## src/rtl/pipe_ctrl.sv

```systemverilog
// pipe_ctrl: central pipeline controller for the 5-stage CPU.
//   Generates stall/flush controls for IF/ID, ID/EX, EX/MEM and MEM/WB,
//   inserts load-use bubbles and commits exceptions, interrupts and
//   exception returns at the MEM boundary, driving the fetch redirect.
//   Owns the control registers (STATUS, INT_MASK, IRQ, EXP_CODE,
//   EXP_VECTOR, EPC), accessed by WRCR instructions and cr_addr reads.
//
// Optional feature macro: PIPE_CTRL_PERF_EN
//   When defined, CR6 is a free-running if_stall cycle counter and CR7 counts
//   committed exceptions plus interrupts. Both are cleared by WRCR to their
//   index. When undefined, CR6/CR7 read 0 and no counter logic exists.
//
// Ports:
//   cpu_clk, cpu_rstn          clock, asynchronous active-low reset
//   irq[IRQ_W]                 asynchronous external interrupt levels
//   ld_hazard, mem_busy        load-use hazard, data bus not complete
//   mem_en, mem_pc, mem_exp_code, mem_ctrl_op
//                              MEM-stage instruction valid/PC/exception/CR op
//   cr_addr, cr_wdata, cr_rdata
//                              control register index, write and read data
//   exe_mode, int_en           current privilege mode, global interrupt enable
//   *_stall, *_flush           per-pipeline-register hold / bubble controls
//   new_pc_en, new_pc          fetch redirect

module pipe_ctrl #(
    parameter int unsigned IRQ_W       = 8,
    parameter int unsigned SYNC_STAGES = 2,
    parameter logic [29:0] VEC_RESET   = 30'h0
) (
    input  logic             cpu_clk,
    input  logic             cpu_rstn,
    input  logic [IRQ_W-1:0] irq,
    input  logic             ld_hazard,
    input  logic             mem_busy,
    input  logic             mem_en,
    input  logic [29:0]      mem_pc,
    input  logic [2:0]       mem_exp_code,
    input  logic [1:0]       mem_ctrl_op,
    input  logic [4:0]       cr_addr,
    input  logic [31:0]      cr_wdata,
    output logic [31:0]      cr_rdata,
    output logic             exe_mode,
    output logic             int_en,
    output logic             if_stall,
    output logic             id_stall,
    output logic             ex_stall,
    output logic             mem_stall,
    output logic             if_flush,
    output logic             id_flush,
    output logic             ex_flush,
    output logic             mem_flush,
    output logic             new_pc_en,
    output logic [29:0]      new_pc
);

    localparam logic [1:0] OP_WRCR   = 2'd1;
    localparam logic [1:0] OP_EXRT   = 2'd2;

    localparam logic [2:0] CODE_IRQ  = 3'd1;
    localparam logic [2:0] CODE_PRIV = 3'd6;

    localparam logic [4:0] CR_STATUS = 5'd0;
    localparam logic [4:0] CR_MASK   = 5'd1;
    localparam logic [4:0] CR_IRQ    = 5'd2;
    localparam logic [4:0] CR_CODE   = 5'd3;
    localparam logic [4:0] CR_VECTOR = 5'd4;
    localparam logic [4:0] CR_EPC    = 5'd5;
`ifdef PIPE_CTRL_PERF_EN
    localparam logic [4:0] CR_PSTALL = 5'd6;
    localparam logic [4:0] CR_PEXC   = 5'd7;
`endif

    // SETTLE covers the one cycle after a redirect while the refetch begins
    localparam logic [0:0] ST_RUN    = 1'b0;
    localparam logic [0:0] ST_SETTLE = 1'b1;

    // ------------------------------------------------------------------
    // State
    // ------------------------------------------------------------------
    logic [0:0]                         state_q, state_d;
    logic                               exe_mode_q, exe_mode_d;
    logic                               int_en_q, int_en_d;
    logic                               pre_exe_mode_q, pre_exe_mode_d;
    logic                               pre_int_en_q, pre_int_en_d;
    logic [IRQ_W-1:0]                   int_mask_q, int_mask_d;
    logic [29:0]                        epc_q, epc_d;
    logic [2:0]                         exp_code_q, exp_code_d;
    logic [29:0]                        exp_vector_q, exp_vector_d;
    logic [SYNC_STAGES-1:0][IRQ_W-1:0]  irq_sync_q, irq_sync_d;

    logic [IRQ_W-1:0] irq_sync;
    logic [IRQ_W-1:0] irq_p;
    logic             commit;
    logic             int_req;
    logic             take_exc;
    logic             take_exrt;
    logic             cr_wr;
    logic [2:0]       exc_code;
    logic             flush_req;
    logic             redirect;

    assign irq_sync = irq_sync_q[SYNC_STAGES-1];

    // Commit decision at the MEM boundary, highest priority first
    always_comb begin
        commit    = mem_en & ~mem_busy;
        irq_p     = irq_sync & ~int_mask_q;
        int_req   = int_en_q & (|irq_p) & (state_q == ST_RUN);
        take_exc  = 1'b0;
        take_exrt = 1'b0;
        cr_wr     = 1'b0;
        exc_code  = 3'd0;
        if (commit) begin
            if (mem_exp_code != 3'd0) begin
                take_exc = 1'b1;
                exc_code = mem_exp_code;
            end else if (mem_ctrl_op == OP_EXRT) begin
                take_exrt = 1'b1;
            end else if (int_req) begin
                take_exc = 1'b1;
                exc_code = CODE_IRQ;
            end else if (mem_ctrl_op == OP_WRCR) begin
                // CR writes from user mode become a privilege violation
                if (exe_mode_q) begin
                    cr_wr = 1'b1;
                end else begin
                    take_exc = 1'b1;
                    exc_code = CODE_PRIV;
                end
            end
        end
        flush_req = take_exc | take_exrt;
        // Redirect and flushes are held low while reset is asserted
        redirect  = flush_req & cpu_rstn;
    end

    // Pipeline controls; a flush overrides a stall on the same register
    always_comb begin
        if_flush  = redirect;
        id_flush  = redirect | (ld_hazard & ~mem_busy & cpu_rstn);
        ex_flush  = redirect;
        mem_flush = redirect;
        if_stall  = (ld_hazard | mem_busy) & ~if_flush;
        id_stall  = mem_busy & ~id_flush;
        ex_stall  = mem_busy & ~ex_flush;
        mem_stall = mem_busy & ~mem_flush;
        new_pc_en = redirect;
        new_pc    = 30'h0;
        if (redirect) begin
            new_pc = take_exc ? exp_vector_q : epc_q;
        end
    end

    assign exe_mode = exe_mode_q;
    assign int_en   = int_en_q;

    // ------------------------------------------------------------------
    // Optional performance counters
    // ------------------------------------------------------------------
`ifdef PIPE_CTRL_PERF_EN
    logic [31:0] perf_stall_q, perf_stall_d;
    logic [31:0] perf_exc_q, perf_exc_d;

    // A WRCR clear takes precedence over a same-cycle increment
    always_comb begin
        perf_stall_d = perf_stall_q;
        perf_exc_d   = perf_exc_q;
        if (cr_wr && (cr_addr == CR_PSTALL)) begin
            perf_stall_d = 32'h0;
        end else if (if_stall) begin
            perf_stall_d = perf_stall_q + 32'd1;
        end
        if (cr_wr && (cr_addr == CR_PEXC)) begin
            perf_exc_d = 32'h0;
        end else if (take_exc) begin
            perf_exc_d = perf_exc_q + 32'd1;
        end
    end

    always_ff @(posedge cpu_clk or negedge cpu_rstn) begin
        if (!cpu_rstn) begin
            perf_stall_q <= 32'h0;
            perf_exc_q   <= 32'h0;
        end else begin
            perf_stall_q <= perf_stall_d;
            perf_exc_q   <= perf_exc_d;
        end
    end
`endif

    // ------------------------------------------------------------------
    // Control register read
    // ------------------------------------------------------------------
    always_comb begin
        cr_rdata = 32'h0;
        case (cr_addr)
            CR_STATUS: cr_rdata = {28'h0, pre_int_en_q, pre_exe_mode_q,
                                   int_en_q, exe_mode_q};
            CR_MASK:   cr_rdata = 32'(int_mask_q);
            CR_IRQ:    cr_rdata = 32'(irq_sync);
            CR_CODE:   cr_rdata = {29'h0, exp_code_q};
            CR_VECTOR: cr_rdata = {exp_vector_q, 2'b00};
            CR_EPC:    cr_rdata = {epc_q, 2'b00};
`ifdef PIPE_CTRL_PERF_EN
            CR_PSTALL: cr_rdata = perf_stall_q;
            CR_PEXC:   cr_rdata = perf_exc_q;
`endif
            default:   cr_rdata = 32'h0;
        endcase
    end

    // ------------------------------------------------------------------
    // Next state
    // ------------------------------------------------------------------
    always_comb begin
        state_d        = state_q;
        exe_mode_d     = exe_mode_q;
        int_en_d       = int_en_q;
        pre_exe_mode_d = pre_exe_mode_q;
        pre_int_en_d   = pre_int_en_q;
        int_mask_d     = int_mask_q;
        epc_d          = epc_q;
        exp_code_d     = exp_code_q;
        exp_vector_d   = exp_vector_q;

        // irq enters at stage 0 and becomes visible after SYNC_STAGES edges
        irq_sync_d = {irq_sync_q[SYNC_STAGES-2:0], irq};

        // Any redirect (re)enters SETTLE; otherwise SETTLE lasts one cycle
        case (state_q)
            ST_RUN:    state_d = flush_req ? ST_SETTLE : ST_RUN;
            ST_SETTLE: state_d = flush_req ? ST_SETTLE : ST_RUN;
            default:   state_d = ST_RUN;
        endcase

        if (take_exc) begin
            epc_d          = mem_pc;
            exp_code_d     = exc_code;
            pre_exe_mode_d = exe_mode_q;
            pre_int_en_d   = int_en_q;
            exe_mode_d     = 1'b1;
            int_en_d       = 1'b0;
        end else if (take_exrt) begin
            exe_mode_d = pre_exe_mode_q;
            int_en_d   = pre_int_en_q;
        end else if (cr_wr) begin
            case (cr_addr)
                CR_STATUS: begin
                    exe_mode_d     = cr_wdata[0];
                    int_en_d       = cr_wdata[1];
                    pre_exe_mode_d = cr_wdata[2];
                    pre_int_en_d   = cr_wdata[3];
                end
                CR_MASK:   int_mask_d   = cr_wdata[IRQ_W-1:0];
                CR_VECTOR: exp_vector_d = cr_wdata[31:2];
                CR_EPC:    epc_d        = cr_wdata[31:2];
                default:   ;
            endcase
        end
    end

    always_ff @(posedge cpu_clk or negedge cpu_rstn) begin
        if (!cpu_rstn) begin
            state_q        <= ST_RUN;
            exe_mode_q     <= 1'b1;
            int_en_q       <= 1'b0;
            pre_exe_mode_q <= 1'b0;
            pre_int_en_q   <= 1'b0;
            int_mask_q     <= '1;
            epc_q          <= 30'h0;
            exp_code_q     <= 3'h0;
            exp_vector_q   <= VEC_RESET;
            irq_sync_q     <= '0;
        end else begin
            state_q        <= state_d;
            exe_mode_q     <= exe_mode_d;
            int_en_q       <= int_en_d;
            pre_exe_mode_q <= pre_exe_mode_d;
            pre_int_en_q   <= pre_int_en_d;
            int_mask_q     <= int_mask_d;
            epc_q          <= epc_d;
            exp_code_q     <= exp_code_d;
            exp_vector_q   <= exp_vector_d;
            irq_sync_q     <= irq_sync_d;
        end
    end

endmodule

```

## config.mk

```make
export PLATFORM = ihp-sg13g2
export DESIGN_NAME = pipe_ctrl
export DESIGN_NICKNAME = d
export VERILOG_FILES = /design/src/rtl/pipe_ctrl.sv
export SDC_FILE = /design/constraint.sdc
export NUM_CORES = 1
export LEC_CHECK = 0
export BUFFER_PORTS_ARGS = -buffer_cell sg13g2_buf_1
export CAP_MARGIN = 30
export CELL_PAD_IN_SITES_DETAIL_PLACEMENT = 1
export CELL_PAD_IN_SITES_GLOBAL_PLACEMENT = 2
export CORE_AREA = 17 17 190 193
export DETAILED_ROUTE_END_ITERATION = 10
export DIE_AREA = 0 0 207 210
export GPL_TIMING_DRIVEN = 0
export PLACE_DENSITY = 0.87
export SLEW_MARGIN = 30
export SYNTH_ARGS = -nofsm -noshare
export SYNTH_HDL_FRONTEND = slang
export SYNTH_SLANG_ARGS = --single-unit
```

## constraint.sdc

```tcl
create_clock -name cpu_clk -period 1.55 [get_ports cpu_clk]
set_clock_uncertainty 0.2 [all_clocks]
set_input_delay 0.2325 -clock cpu_clk [delete_from_list [all_inputs] [get_ports cpu_clk]]
set_output_delay 0.2325 -clock cpu_clk [all_outputs]
set_load 0.02 [all_outputs]
```

Word level (Yosys, flattened, before mapping)
Index checks and enable logic that the tools add are counted.

Output and inout port bits: 73. Logic and storage cells: 97. Bits in registers: 92.

Mux-type cells: 45. Equality and inequality tests: 8. Bitwise operators: 20. Reductions and logical operators: 13.

Operators with widths (number): 32-bit case mux with 6 select lines (1); 30-bit two-way mux (6); 1-bit two-way mux (32); 3-bit two-way mux (6); 5-bit by 2-bit equality test with 1-bit output (second input constant) (2); 5-bit by 3-bit equality test with 1-bit output (second input constant) (2); 1-bit AND (9); 3-bit nonzero test (3); 8-bit AND (1); 8-bit inverter (1); 4-bit AND reduction (2); 8-bit OR reduction (1); 1-bit inverter (6); 3-bit AND reduction (2); 2-bit nonzero test (3); 5-bit by 1-bit equality test with 1-bit output (second input constant) (1); 5-bit zero test (1); 1-bit OR (3); 2-bit by 1-bit equality test with 1-bit output (second input constant) (1); 2-bit equality test (second input constant) (1); 2-bit inequality test (second input constant) (1); 2-bit AND reduction (1).

Logic depth before layout (Yosys ltp)
Depth in word-level cells: 14. Depth in mapped cells: 9. Gate-level depth less buffers: 6.

Worst setup path before layout
OpenSTA, ideal clock, no wires.

Kind: reg-to-output. Start point: reg int_mask_q[5]. End point: out if_flush. Stages on the path, launching flop included: 10. Path buffers: 3. Data arrival time: 1.161 ns. Slack: -0.044 ns. Cell sequence: dfrbpq_1 a22oi_1 nand4_1 a21oi_2 nand2_1 nand3_1 buf_1 buf_2 inv_1 buf_1.

Longest elaborated chain between the ends: 11.

Ends and longest elaborated chain: from (decl) (line 85) `logic [IRQ_W-1:0] int_mask_q, int_mask_d;`; from (signal assigned) (line 280) `int_mask_q <= int_mask_d;`; 8-bit inverter (line 107) `irq_p = irq_sync & ~int_mask_q;`; 8-bit AND (line 107); 8-bit OR reduction (line 108) `int_req = int_en_q & (|irq_p) & (state_q == ST_RUN);`; 1-bit AND (2 in a row) (line 108); 1-bit two-way mux (line 119) `end else if (int_req) begin`; 1-bit two-way mux (line 117) `end else if (mem_ctrl_op == OP_EXRT) begin`; 1-bit two-way mux (line 114) `if (mem_exp_code != 3'd0) begin`; 1-bit two-way mux (line 113) `if (commit) begin`; 1-bit OR (line 132) `flush_req = take_exc | take_exrt;`; 1-bit AND (line 134) `redirect = flush_req & cpu_rstn;`; to (decl) (line 48) `output logic if_flush,`.

Every way passes these cells.

Worst setup path in the final report
Start point: reg irq_sync_q, in the netlist irq_sync[5]. End point: out new_pc[18].

Longest elaborated chain between the ends: 11. Elaborated cells on any way between the ends: 12. Classes of those cells: 6 x mux; 5 x bitwise; 1 x reduce/logical.

Ends and longest elaborated chain: from (decl) (line 89) `logic [SYNC_STAGES-1:0][IRQ_W-1:0] irq_sync_q, irq_sync_d;`; from (signal assigned) (line 284) `irq_sync_q <= irq_sync_d;`; 8-bit AND (*) (line 107); 8-bit OR reduction (*) (line 108); 1-bit AND (*) (2 in a row) (line 108); 1-bit two-way mux (*) (line 119); 1-bit two-way mux (*) (line 117); 1-bit two-way mux (*) (line 114); 1-bit two-way mux (*) (line 113); 1-bit OR (line 132); 1-bit AND (line 134); 30-bit two-way mux (*) (line 149) `if (redirect) begin`; to (decl) (line 53) `output logic [29:0] new_pc`.

Mark *: on every way between the ends. The rest lies on a longest branch, timed or not.

==> results.py <==
metrics = {
    "placement": {
        "place_area_um2": 10620,
        "port_buffers": 156,
        "hpwl_mm": 22.58,
        "place_congestion": 0.5290,
    },
    "power": {
        "power_uw": 6628,
        "p_clk_share_pct": 35.1,
        "p_leak_uw": 1.001,
        "irDropWorstVdd_mv": 11.88,
        "pwr-share-comb_pct": 12.3,
        "powerDensity_nw_per_um2": 430.4,
        "seq_power_share_pct": 52.5,
        "switching_power_uw": 1214,
        "p_int_uw": 5413,
        "sw_frac_of_total_pct": 18.32,
    },
    "clock_network": {
        "cts-buffers-inserted": 17,
        "cts_tree": "done",
        "path_clk_slew_ns": 0.03,
        "cts-root-buf": "buf_8",
        "cts.sink_count": 92,
        "htree_levels": 4,
        "cts_max_path_buffers": 2,
        "clock_latency_ns": 0.30,
    },
    "routing": {
        "drt-initial-drc-count": 246,
        "vias_per_cell": 5.816,
        "wl_metal4_um": 835,
        "drtPass1Iterations": 4,
        "top_layer": "Metal4",
        "vias": 5031,
        "wl_per_cell_um": 37.47,
        "wl_metal2_mm": 18.22,
        "drc": 0,
        "wl_mm": 32.41,
        "ant_nets": 0,
        "dr_wl_metal3_mm": 13.36,
    },
    "logic_synthesis": {
        "synth_cells": 514,
        "yosysSeqAreaShare_pct": 49.39,
        "ys_warn_count": 1,
        "synth-seq-cells": 92,
        "syn-cell-area_um2": 9126,
        "synthSimpleGateAreaFrac_pct": 14.47,
        "synthMuxAreaShare_pct": 18.49,
        "synthXorXnorAreaFrac_pct": 0,
        "synthesis.nets": 599,
        "synthDominantCellAreaShare_pct": 49.39,
        "avgSynthCellArea_um2": 17.76,
        "synth_comb_area_leader": "multiplexers",
        "synth_area_leaders": "dfrbpq_1 49%, mux2_1 18%, a21oi_1 6.7%",
        "synth_ff_type": "dfrbpq_1",
        "ys_types": 26,
        "synth_compound_area_share_pct": 11.39,
        "synth_top_cell_by_area": "dfrbpq_1",
    },
    "grt": {
        "grt_max_degree": 17,
        "grt_pass1_vias": 5417,
        "grtUsageTotal_pct": 9.478,
        "antenna_found_initial": 0,
        "overflow": 0,
        "grt_pass1_wl_mm": 44.81,
    },
    "sta": {
        "worst_pin_slew_ns": 0.2779,
        "rsz0062_at_grt": "true",
        "tns_ns": -33.37,
        "hold_viol_final": 1,
        "fin_crit_sh_pct": 137.9,
        "fin_crit_ns": 2.137,
        "drv_fanout": 1,
        "setup_slack_ns": -0.5868,
        "maxSlewHeadroom_pct": 88.92,
        "setup_viol": 114,
        "maxSlewViolCount": 0,
        "holdWs_ns": -0.005219,
        "max_freq_mhz": 468.0,
    },
    "floorplanning": {
        "fp.coreArea_um2": 29960,
        "ioPinCount": 158,
        "fp.dieW_um": 207,
        "fp.dieArea_um2": 43470,
        "die_h_um": 210,
        "start_util_pct": 30.46,
        "rows": 46,
        "well_tap_count": 0,
    },
    "job": {
        "max_cap_viol_count": 0,
    },
    "cells_and_area": {
        "drive_gt1_share_pct": 30.29,
        "stdcell_area_um2": 15400,
        "num_antenna_cells": 0,
        "fin_util_pct": 51.40,
        "syn_to_final_growth_pct": 68.75,
        "nets": 948,
    },
    "setup_path": {
        "r2r_start": "irq_sync[5]$_DFF_PN0_",
        "worstSetupStartpoint": "irq_sync[5]$_DFF_PN0_",
        "cp_max_fo": 3,
        "crit_required_ns": 1.12,
        "rrSetupSlack_ns": -0.27,
        "start_kind": "register",
        "r2r-end": "epc_q[25]$_DFFE_PN0P_",
        "crit_type": "register to output pin",
        "worstPathArrival_ns": 1.70,
        "r2r_cells": 12,
        "end_kind": "output pin",
        "cp-endpoint": "new_pc[18]",
    },
    "status": {
        "violations": "hold timing, fanout limit, setup timing",
        "status": "finished with violations",
    },
    "worst_hold_path": {
        "min_path_type": "register to register",
    },
}
[cell type report]
class | count | area [um2]
Fill cell | 1887 | 14560
Buffer | 42 | 718.5
Timing Repair Buffer | 333 | 4899
Inverter | 16 | 112.5
Multi-Input combinational cell | 361 | 4391
Clock buffer | 17 | 749.3
Sequential cell | 92 | 4509
Clock inverter | 4 | 21.77
[critical path, stage by stage (launching register included)]
cell and delay [ns]:
dfrbpq_1 0.18, a22oi_1 0.15, nand4_1 0.15, buf_4 0.12, buf_8 0.07, o21ai_1 0.08, and2_2 0.21, buf_8 0.11
buf_8 0.07, nand2_2 0.06, a21oi_2 0.10, buf_8 0.10
[per-layer routing]
metal   up-vias  GRT usage [%]
Metal3       74          14.76
Metal4        0         0.3490
Metal5        -              0
Metal1     2555              -
Metal2     2402          23.65
[worst min path at each step]
stage,startpoint,end,slack [ns],cells past startpoint
6_report,irq_sync_d[12]$_DFF_PN0_,irq_sync[4]$_DFF_PN0_,-0.005,0
4_1_cts,irq_sync_d[12]$_DFF_PN0_,irq_sync[4]$_DFF_PN0_,0.002,0
3_5_place_dp,irq_sync_d[10]$_DFF_PN0_,irq_sync[2]$_DFF_PN0_,-0.02,0
5_1_grt,irq_sync_d[12]$_DFF_PN0_,irq_sync[4]$_DFF_PN0_,0.006,0
2_1_floorplan,irq_sync_d[8]$_DFF_PN0_,irq_sync[0]$_DFF_PN0_,-0.02,0
3_3_place_gp,irq_sync_d[14]$_DFF_PN0_,irq_sync[6]$_DFF_PN0_,-0.02,0
[cell families after synthesis]
group,Yosys count
simple gates,162
buf+inv,61
compound gates,106
mux,93
flops,92
[sequential cells by signal, summed over array words and instances, names as in the netlist, 3 cells and up]
register,count
irq_sync,8
exp_vector_q,30
int_mask_q,8
epc_q,30
irq_sync_d,8
exp_code_q,3
[power groups by stage]
stage	registers (uW)	logic (uW)	clock network, uW
2_1_floorplan	3460	298	0
3_3_place_gp	3510	479	0
3_5_place_dp	3490	519	0
4_1_cts	3480	741	2350
5_1_grt	3490	877	2440
6_report	3480	817	2330
[synth_stat cells, types with 2 or more instances]
cell type and n:
buf_1 30, nor3_1 4, o21ai_1 16, inv_1 16, and2_1 6, a22oi_1 13
dfrbpq_1 92, nand3_1 3, a221oi_1 9, buf_16 3, nor2b_1 30, nor2_1 31
buf_4 4, and3_1 3, nand2b_1 2, mux2_1 93, nand4_1 4, nand2_1 74
buf_2 8, a21oi_1 67
[cell usage in the layout (no fill, tap or decap), drive strengths merged]
cell type / Yosys / routed
a21oi: 68 / 68
a221oi: 9 / 9
a22oi: 13 / 13
and2: 6 / 6
and3: 3 / 3
and4: 1 / 1
buf: 45 / 313
dfrbpq: 92 / 92
dlygate4sd3: 0 / 79
inv: 16 / 20
mux2: 93 / 93
nand2: 74 / 74
nand2b: 2 / 2
nand3: 3 / 3
nand3b: 1 / 1
nand4: 4 / 4
nor2: 31 / 31
nor2b: 30 / 30
nor3: 4 / 4
nor4: 2 / 2
o21ai: 16 / 16
or2: 1 / 1
[metrics by stage]
step / std cells / setup slack [ns]
CTS: 840 / -0.6080
global route: 865 / -0.6995
global placement: 670 / -2.155
floorplan: 514 / 0.002199
detailed placement: 719 / -0.7949
finish: 865 / -0.5868
[repair_timing]
action | in CTS | in global routing
gates resized for setup | 236 | 134
hold buffers | 79 | 0
endpoints found under the hold margin | 85 | 0
pin swaps | 34 | 41
setup endpoints to repair | 144 | 141
setup buffers | 23 | 27
No activity file was read; power rests on OpenSTA's default activity.
